File: src/rtl/phys_reg_free_list_if.sv
// Rename/retire interface of the physical-register free list.
// The master is the rename/retire pipeline; the slave is the free list.
interface phys_reg_free_list_if #(
   parameter int NUM_ENTRIES = 64
);
   localparam int IDX_W = $clog2(NUM_ENTRIES);

   logic             alloc_req;
   logic             alloc_valid;
   logic [IDX_W-1:0] alloc_idx;
   logic             retire_valid;
   logic [IDX_W-1:0] retire_new_idx;
   logic [IDX_W-1:0] retire_old_idx;
   logic             flush;
   logic [IDX_W:0]   free_count;
   logic             double_free_err;

   modport master (
      output alloc_req, retire_valid, retire_new_idx, retire_old_idx, flush,
      input  alloc_valid, alloc_idx, free_count, double_free_err
   );

   modport slave (
      input  alloc_req, retire_valid, retire_new_idx, retire_old_idx, flush,
      output alloc_valid, alloc_idx, free_count, double_free_err
   );
endinterface

File: src/rtl/phys_reg_free_list.sv
// Physical-register free list: speculative and retired busy bitmaps, lowest-free
// allocation, reclaim at retire, and rollback to the retired map on flush.
module phys_reg_free_list #(
   parameter int NUM_ENTRIES  = 64,
   parameter int NUM_RESERVED = 32
) (
   input logic                clk,
   input logic                rst,
   phys_reg_free_list_if.slave bus
);
   localparam int IDX_W = $clog2(NUM_ENTRIES);
   localparam logic [NUM_ENTRIES-1:0] RESET_MAP =
      {NUM_ENTRIES{1'b1}} >> (NUM_ENTRIES - NUM_RESERVED);
   localparam logic [IDX_W:0] RESET_FREE = (IDX_W+1)'(NUM_ENTRIES - NUM_RESERVED);

   logic [NUM_ENTRIES-1:0] spec_busy, arch_busy;
   logic [NUM_ENTRIES-1:0] spec_next, arch_next;
   logic [IDX_W:0]         free_count, free_next, arch_free;
   logic                   double_free_err;
   logic [IDX_W-1:0]       first_free;
   logic                   alloc_fire, old_busy, release_ok, double_free;

   // Lowest-index free register; scanning downward lets the lowest hit win.
   // NOTE: every always_comb output gets a default first so no latch is inferred.
   always_comb begin
      first_free = '0;
      for (int i = NUM_ENTRIES - 1; i >= 0; i--) begin
         if (!spec_busy[i]) first_free = IDX_W'(i);
      end
   end

   assign bus.alloc_valid     = (free_count != '0) && !bus.flush;
   assign bus.alloc_idx       = first_free;
   assign bus.free_count      = free_count;
   assign bus.double_free_err = double_free_err;

   assign alloc_fire  = bus.alloc_req && bus.alloc_valid;
   assign old_busy    = spec_busy[bus.retire_old_idx];
   assign release_ok  = bus.retire_valid && old_busy &&
                        (bus.retire_new_idx != bus.retire_old_idx);
   assign double_free = bus.retire_valid && !old_busy;

   // Retired map; the new mapping is written last so new==old leaves it busy.
   always_comb begin
      arch_next = arch_busy;
      if (bus.retire_valid) begin
         arch_next[bus.retire_old_idx] = 1'b0;
         arch_next[bus.retire_new_idx] = 1'b1;
      end
      arch_free = '0;
      for (int i = 0; i < NUM_ENTRIES; i++) begin
         arch_free = arch_free + {{IDX_W{1'b0}}, ~arch_next[i]};
      end
   end

   always_comb begin
      spec_next = spec_busy;
      free_next = free_count;
      if (bus.flush) begin
         spec_next = arch_next;
         free_next = arch_free;
      end else begin
         if (alloc_fire) spec_next[first_free] = 1'b1;
         if (release_ok) spec_next[bus.retire_old_idx] = 1'b0;
         free_next = free_count - {{IDX_W{1'b0}}, alloc_fire}
                                + {{IDX_W{1'b0}}, release_ok};
      end
   end

   // NOTE: state registers use non-blocking assignments so every flop samples
   // the pre-edge values of the others, regardless of statement order.
   always_ff @(posedge clk) begin
      if (rst) begin
         // NOTE: the bitmaps are plain flops, not RAM, so they can and must be
         // reset to the initial architectural mapping.
         spec_busy       <= RESET_MAP;
         arch_busy       <= RESET_MAP;
         free_count      <= RESET_FREE;
         double_free_err <= 1'b0;
      end else begin
         spec_busy       <= spec_next;
         arch_busy       <= arch_next;
         free_count      <= free_next;
         double_free_err <= double_free_err | double_free;
      end
   end
endmodule

File: src/flat_wrapper.sv
// flat-port wrapper written by rule: the top's interface ports become plain ports
module phys_reg_free_list_flat 
#(
   parameter int NUM_ENTRIES  = 64,
   parameter int NUM_RESERVED = 32
)
  (clk, rst, bus_alloc_req, bus_retire_valid, bus_retire_new_idx, bus_retire_old_idx, bus_flush, bus_alloc_valid, bus_alloc_idx, bus_free_count, bus_double_free_err);
  phys_reg_free_list_if #(.NUM_ENTRIES(NUM_ENTRIES)) bus_i ();
  input logic clk;
  input logic rst;
  input wire logic [$bits(bus_i.alloc_req)-1:0] bus_alloc_req;
  input wire logic [$bits(bus_i.retire_valid)-1:0] bus_retire_valid;
  input wire logic [$bits(bus_i.retire_new_idx)-1:0] bus_retire_new_idx;
  input wire logic [$bits(bus_i.retire_old_idx)-1:0] bus_retire_old_idx;
  input wire logic [$bits(bus_i.flush)-1:0] bus_flush;
  output wire logic [$bits(bus_i.alloc_valid)-1:0] bus_alloc_valid;
  output wire logic [$bits(bus_i.alloc_idx)-1:0] bus_alloc_idx;
  output wire logic [$bits(bus_i.free_count)-1:0] bus_free_count;
  output wire logic [$bits(bus_i.double_free_err)-1:0] bus_double_free_err;
  assign bus_i.alloc_req = bus_alloc_req;
  assign bus_i.retire_valid = bus_retire_valid;
  assign bus_i.retire_new_idx = bus_retire_new_idx;
  assign bus_i.retire_old_idx = bus_retire_old_idx;
  assign bus_i.flush = bus_flush;
  assign bus_alloc_valid = bus_i.alloc_valid;
  assign bus_alloc_idx = bus_i.alloc_idx;
  assign bus_free_count = bus_i.free_count;
  assign bus_double_free_err = bus_i.double_free_err;
  phys_reg_free_list #(.NUM_ENTRIES(NUM_ENTRIES), .NUM_RESERVED(NUM_RESERVED)) u_core (.clk(clk), .rst(rst), .bus(bus_i));
endmodule
File: config.mk
export PLATFORM = asap7
export DESIGN_NAME = phys_reg_free_list_flat
export DESIGN_NICKNAME = d
export VERILOG_FILES = /design/src/rtl/phys_reg_free_list_if.sv /design/src/rtl/phys_reg_free_list.sv /design/src/flat_wrapper.sv
export SDC_FILE = /design/constraint.sdc
export NUM_CORES = 1
export LEC_CHECK = 0
export ABC_AREA = 1
export BUFFER_PORTS_ARGS = -buffer_cell BUFx2_ASAP7_75t_R
export CAP_MARGIN = 20
export CORE_MARGIN = 1
export CORE_UTILIZATION = 45
export CORNER = WC
export CTS_CLUSTER_DIAMETER = 8
export DETAILED_ROUTE_END_ITERATION = 10
export GPL_TIMING_DRIVEN = 0
export HOLD_SLACK_MARGIN = 10.0
export PLACE_DENSITY = 0.66
export SLEW_MARGIN = 10
export SYNTH_ARGS = -nofsm -noshare
export SYNTH_HDL_FRONTEND = slang
export SYNTH_SLANG_ARGS = --single-unit
File: constraint.sdc
# times in ps, capacitances in fF
create_clock -name clk -period 5360 [get_ports clk]
set_clock_uncertainty 5 [all_clocks]
set_input_delay 804 -clock clk [delete_from_list [all_inputs] [get_ports clk]]
set_output_delay 804 -clock clk [all_outputs]
set_load 2 [all_outputs]
==> impl_metrics.yaml, run 1 <==
outcome:
  outcome: "finished, final reports clean"
drt:
  wirelength_m2_um: 1730
  drt_iter0_drc: 270
  dr_wl_m4_um: 469
  viasPerCell: 7.79
  postRouteAntennaNets: 0
  dr.pass1.iters: 4
  wire_per_inst_um: 2.81
  wl_um: 4390
  drc: 0
  routed-via-count: 12200
  route.m3.wl_um: 2070
pwr:
  irDropWorstVdd_mv: 0.297
  power_leakage_nw: 2070
  p_switching_mw: 0.0287
  power_mw: 0.0850
  p_comb_frac: 0.412
  clkPwrFrac: 0.274
  p_seq_frac: 0.313
  p_int_mw: 0.0543
  sw_frac_of_total: 0.337
  powerDensity_nw_per_um2: 508
min_path:
  hold_depth: 2
  min_to: "u_core.arch_busy[28]"
  hp-class: "reg2reg"
  worstHoldStart: "u_core.arch_busy[28]"
finish:
  area_growth_pct: 7.09
  layout-drive-gt1-share: 0.252
  layout.nets: 1486
  fillers: 1777
  final_cell_count_no_fill: 1560
  antennaDiodeCount: 0
  fin_area_um2: 167
floorplanning:
  io_pins: 32
  placementRows: 68
  start_util: 0.458
  core_um2: 341
  dieWidth_um: 20.6
  die_area_um2: 426
  fp.dieH_um: 20.6
global_routing:
  track_usage: 0.124
  grt_overflow: 0
  grt_pass1_wl_um: 6330
  first_global_vias: 10500
  grt_max_degree: 17
clock_network:
  cts_buffers: 17
  post_cts_resized: 0
  clock-sinks: 136
  hold_buffers: 0
  cts_setup_buffers: 0
  cts_root_buffer: "BUFx4"
  htree_levels: 4
  cts_tree: "done"
  clock_path_buffers: 2
  clk_pin_slew_ps: 22
  clk_latency_ps: 127
timing:
  rsz0062_at_grt: "no"
  slew_headroom: 0.414
  fmax_mhz: 394
  slew_violations: 0
  finalSetupTns_ps: 0
  min_period_over_period: 0.474
  setup-violations-final: 0
  final_hold_viol_count: 0
  whs_ps: 91.3
  worst_pin_slew_ps: 187
  min_period_ps: 2541
flow_run:
  maxCapViolCount: 0
setup_path:
  crit_fanout: 10
  worst_setup_path_end_kind: "flop"
  reg2reg_depth: 27
  r2r-end: "u_core.bus.free_count[5]"
  timing.rr.start: "u_core.arch_busy[20]"
  slowest_stage: "FAx1"
  critical_path.max_stage_delay_ps: 119
  crit_required_ps: 5453
  rrSetupSlack_ps: 3820
  crit_top_cell: "FAx1"
  worstPathArrival_ps: 2634
  critPathKind: "in2reg"
  critPathLaunchType: "primary input"
synth:
  yosysWarnings: 1
  ys_seq_area_frac: 0.254
  synth_area_um2: 156
  synth_cell_types: 38
  synth_top_area_share: 0.254
  syn_nets: 1438
  async_reset_ff_frac: 0
  synthTopCellsByArea: "DFFHQNx1 25%, FAx1 7.6%, AOI21x1 7.5%"
  postSynthCellCount: 1363
  yosys.area.top_type: "DFFHQNx1"
  synth_top_flop_cell: "DFFHQNx1"
  synth-seq-cells: 136
  avgSynthCellArea_um2: 0.115
placement:
  gp_congestion: 0.654
  place_area_um2: 162
  dp_hpwl_um: 3570
  place_inst: 1528
  io_buffers: 29
cell type report:
cell class / count / area [um2] / share of cell area
well taps: 136 / 3.97 / 0.0237
inverters: 229 / 10.1 / 0.0605
plain buffers: 97 / 7.35 / 0.0439
multi-input cells: 901 / 99.1 / 0.592
clock buffers: 32 / 4.99 / 0.0298
repair buffers: 29 / 2.11 / 0.0126
flip-flops and latches: 136 / 39.7 / 0.237
worst max-delay path: cells and delay by family:
kind	cells	cell delay, ps
AOI/OAI and AO/OA	2	77
adders and majority gates	13	995
and+or+nand+nor	3	170
buffers and inverters	15	570
registers in the layout, indices dropped and copies added, names as in the netlist:
name and cells:
u_core.arch_busy 64, u_core.bus.double_free_err 1, u_core.spec_busy 64, u_core.bus.free_count 7
kinds of logic (layout without fill, tap and decap cells):
family                     Yosys count  count (layout)  share of synthesized area
AOI/OAI and AO/OA                  439             439                      0.313
DFF                                136             136                      0.254
and+or+nand+nor                    384             384                      0.224
buffers and inverters              326             387                      0.112
xor gates and xnor gates            20              20                     0.0205
adders and majority gates           58              58                     0.0758
through the flow:
step / utilization / setup slack [ps]
6_report: 0.490 / 2819
4_1_cts: 0.490 / 2853
3_3_place_gp: 0.476 / 2734
2_1_floorplan: - / 3065
3_5_place_dp: 0.476 / 2728
5_1_grt: 0.490 / 2791
power by group through the flow:
| stage | clock (mW) | sequential [mW] | combinational, mW |
|---|---|---|---|
| CTS | 0.0234 | 0.0267 | 0.0350 |
| floorplan | 0 | 0.0273 | 0.0303 |
| global route | 0.0242 | 0.0267 | 0.0367 |
| finish | 0.0233 | 0.0266 | 0.0350 |
| detailed placement | 0 | 0.0274 | 0.0349 |
| global placement | 0 | 0.0274 | 0.0348 |
routing by layer:
metal,vias up,track usage
M7,-,0
M3,892,0.240
M4,92,0.0219
M5,2,0.0289
M2,6756,0.311
M6,0,0
M1,4408,-
synthesized netlist by cell type (5+ instances only):
library cell	instances
AND2x2	87
OR4x1	6
OR3x1	13
OAI21x1	99
OA211x2	11
INVx1	223
AO22x1	35
NAND2x1	124
INVx2	5
AO21x1	118
DFFHQNx1	136
AND3x1	69
XOR2x2	13
OR2x2	7
XNOR2x2	7
OA22x2	24
NOR2x1	59
FAx1	58
AOI21x1	100
AND5x1	6
BUFx2	93
OA21x2	37
layout by cell type (no fill, tap or decap), drive strengths merged:
master | netlist | routed
NOR3 | 4 | 4
AO21 | 118 | 118
FA | 58 | 58
OR4 | 6 | 6
AOI22 | 3 | 3
OR2 | 7 | 7
XOR2 | 13 | 13
BUF | 97 | 158
AOI21 | 100 | 100
OAI21 | 99 | 99
INV | 229 | 229
AO22 | 35 | 35
AND2 | 88 | 88
AND5 | 6 | 6
XNOR2 | 7 | 7
AND4 | 4 | 4
NOR2 | 61 | 61
OAI22 | 1 | 1
OA211 | 11 | 11
AOI211 | 2 | 2
NAND2 | 126 | 126
OA22 | 24 | 24
AND3 | 69 | 69
AOI221 | 2 | 2
DFFHQN | 136 | 136
OR3 | 13 | 13
AO221 | 4 | 4
OA21 | 37 | 37
AO32 | 3 | 3
worst max path at each step:
stage | startpoint | endpoint | slack, ps | cells past startpoint
2_1_floorplan | bus_retire_old_idx[0] | u_core.bus.free_count[5] | 3065 | 32
3_3_place_gp | bus_retire_old_idx[2] | u_core.bus.free_count[5] | 2734 | 31
3_5_place_dp | bus_retire_old_idx[2] | u_core.bus.free_count[5] | 2728 | 31
4_1_cts | bus_retire_old_idx[2] | u_core.bus.free_count[5] | 2853 | 31
5_1_grt | bus_retire_old_idx[2] | u_core.bus.free_count[5] | 2791 | 31
6_report | bus_retire_old_idx[0] | u_core.bus.free_count[5] | 2819 | 33
Power figures use the tool's default switching activity.
==> run 2: changes to the inputs <==
--- a/config.mk
+++ b/config.mk
@@ -15,7 +15,7 @@
 export DETAILED_ROUTE_END_ITERATION = 10
 export GPL_TIMING_DRIVEN = 0
 export HOLD_SLACK_MARGIN = 10.0
-export PLACE_DENSITY = 0.66
+export PLACE_DENSITY = 0.68
 export SLEW_MARGIN = 10
 export SYNTH_ARGS = -nofsm -noshare
 export SYNTH_HDL_FRONTEND = slang
==> constraint.sdc (replaced) <==
# times in ps, capacitances in fF
create_clock -name clk -period 2220 [get_ports clk]
set_clock_uncertainty 5 [all_clocks]
set_input_delay 333 -clock clk [delete_from_list [all_inputs] [get_ports clk]]
set_output_delay 333 -clock clk [all_outputs]
set_load 2 [all_outputs]
==> run 2 against run 1 <==
  * Non-clock buffer count did not move
  * Worst setup slack got worse by 2700 ps
  * Hold slack got worse by 0.54 ps
  * Sequential share of layout area fell by 0.087 points
  * Cell count did not move
  * Register-to-register slack got worse by 3200 ps
  * Flip-flop and latch count did not move
  * Critical path depth did not move
  * Sequential power rose by 140%
  * Total power rose by 140%
  * Critical path type unchanged
==> impl_metrics.yaml, run 2 (synthesis gave the netlist of run 1 again) <==
outcome:
  outcome: "finished, final reports clean"
clock_network:
  hold_buffers: 0
  clk_latency_ps: 128
  cts_tree: "done"
  cts_buffers: 17
  cts_setup_buffers: 0
  clock_path_buffers: 2
  htree_levels: 4
  cts_root_buffer: "BUFx4"
  post_cts_resized: 0
  clk_pin_slew_ps: 22
  clock-sinks: 136
global_routing:
  track_usage: 0.122
  grt_max_degree: 17
  grt_overflow: 0
  grt_pass1_wl_um: 6290
  first_global_vias: 10600
finish:
  layout.nets: 1486
  final_util: 0.492
  final_cell_count_no_fill: 1560
  final_common_cell: "INVx1"
  top_regs: "u_core.arch_busy x64, u_core.spec_busy x64, u_core.bus.free_count x7"
  area_growth_pct: 7.48
  fin_area_um2: 168
  layout-drive-gt1-share: 0.252
  antennaDiodeCount: 0
  fillers: 1787
  mostFrequentLayoutCells: "223 x INVx1, 136 x DFFHQNx1, 124 x NAND2x1"
floorplanning:
  start_util: 0.458
  die_area_um2: 426
  dieWidth_um: 20.6
  core_um2: 341
  io_pins: 32
  fp.dieH_um: 20.6
  placementRows: 68
pwr:
  p_comb_frac: 0.395
  p_switching_mw: 0.0695
  powerDensity_nw_per_um2: 1240
  clkPwrFrac: 0.298
  irDropWorstVdd_mv: 0.619
  sw_frac_of_total: 0.335
  p_seq_frac: 0.308
  p_int_mw: 0.136
  power_leakage_nw: 2090
min_path:
  worstHoldStart: "u_core.arch_busy[10]"
  hold_depth: 2
  hp-class: "reg2reg"
  min_to: "u_core.arch_busy[10]"
timing:
  min_period_ps: 2057
  slew_headroom: 0.393
  fmax_mhz: 486
  min_period_over_period: 0.926
  worst_slack_ps: 163
  finalSetupTns_ps: 0
  slew_violations: 0
  rsz0062_at_grt: "no"
  final_hold_viol_count: 0
  setup-violations-final: 0
  worst_pin_slew_ps: 194
placement:
  dp_hpwl_um: 3520
  io_buffers: 29
  gp_congestion: 0.645
  place_area_um2: 162
  place_inst: 1528
  pre_cts_ws_ps: 64.2
drt:
  drc: 0
  postRouteAntennaNets: 0
  dr.pass1.iters: 4
  wl_um: 4310
  viasPerCell: 7.78
  drt_iter0_drc: 290
  wire_per_inst_um: 2.76
  routed-via-count: 12100
flow_run:
  maxCapViolCount: 0
setup_path:
  critPathKind: "in2reg"
  worstPathArrival_ps: 2151
  slowest_stage: "FAx1"
  rrSetupSlack_ps: 670
  critPathLaunchType: "primary input"
  crit_required_ps: 2314
  crit_top_cell: "FAx1"
  r2r-end: "u_core.bus.free_count[5]"
  timing.rr.start: "u_core.arch_busy[20]"
  worst_setup_path_end_kind: "flop"
  reg2reg_depth: 27
  critical_path.max_stage_delay_ps: 142
  crit_fanout: 10
## run 2: changes by cell type in the layout (fill, tap and decap cells not counted), sizes merged
cell  before  now
BUF      158  156
INV      229  231
## run 2: power groups by stage
stage	logic, mW	registers [mW]	clock network [mW]
finish	0.0818	0.0638	0.0617
global route	0.0858	0.0639	0.0637
CTS	0.0818	0.0638	0.0619
detailed placement	0.0816	0.0656	0
global placement	0.0813	0.0656	0
floorplan	0.0710	0.0653	0
## run 2: worst max path at each step
stage	start	endpoint	depth (start not counted)
floorplan	bus_retire_old_idx[0]	u_core.bus.free_count[5]	32
global placement	bus_retire_old_idx[0]	u_core.bus.free_count[5]	33
detailed placement	bus_retire_old_idx[0]	u_core.bus.free_count[5]	33
CTS	bus_retire_old_idx[0]	u_core.bus.free_count[5]	33
global route	bus_retire_old_idx[0]	u_core.bus.free_count[5]	33
finish	bus_retire_old_idx[0]	u_core.bus.free_count[5]	33
## run 2: stage by stage
step / hold WS (ps) / power, mW
floorplan: 87.8 / 0.136
global placement: 88.8 / 0.147
detailed placement: 90.9 / 0.147
CTS: 91.2 / 0.207
global route: 96.7 / 0.213
finish: 90.7 / 0.207
## run 2: area by class of cell
class,instances,area [um2],area share
Multi-Input combinational cell,901,99.1,0.590
Sequential cell,136,39.7,0.236
Inverter,229,10.1,0.0603
Buffer,97,7.35,0.0438
Clock buffer,30,5.45,0.0325
Tap cell,136,3.97,0.0236
Timing Repair Buffer,29,2.11,0.0126
Clock inverter,2,0.146,0.000869
## run 2: routing by layer
layer / routed length (um) / part of all wire / global-route usage
M2: 1630 / 0.38 / 0.305
M3: 2050 / 0.48 / 0.239
M4: 544 / 0.13 / 0.0269
M5: 78 / 0.018 / 0.0212
M6: 0 / 0 / 0
M7: 0 / 0 / 0
## run 2: worst max-delay path, delay by kind of cell
| kind | cells | cell delay [ps] |
|---|---|---|
| adders and majority gates | 13 | 1014 |
| buffers and inverters | 15 | 548 |
| AOI/OAI and AO/OA | 2 | 78 |
| and+or+nand+nor | 3 | 162 |
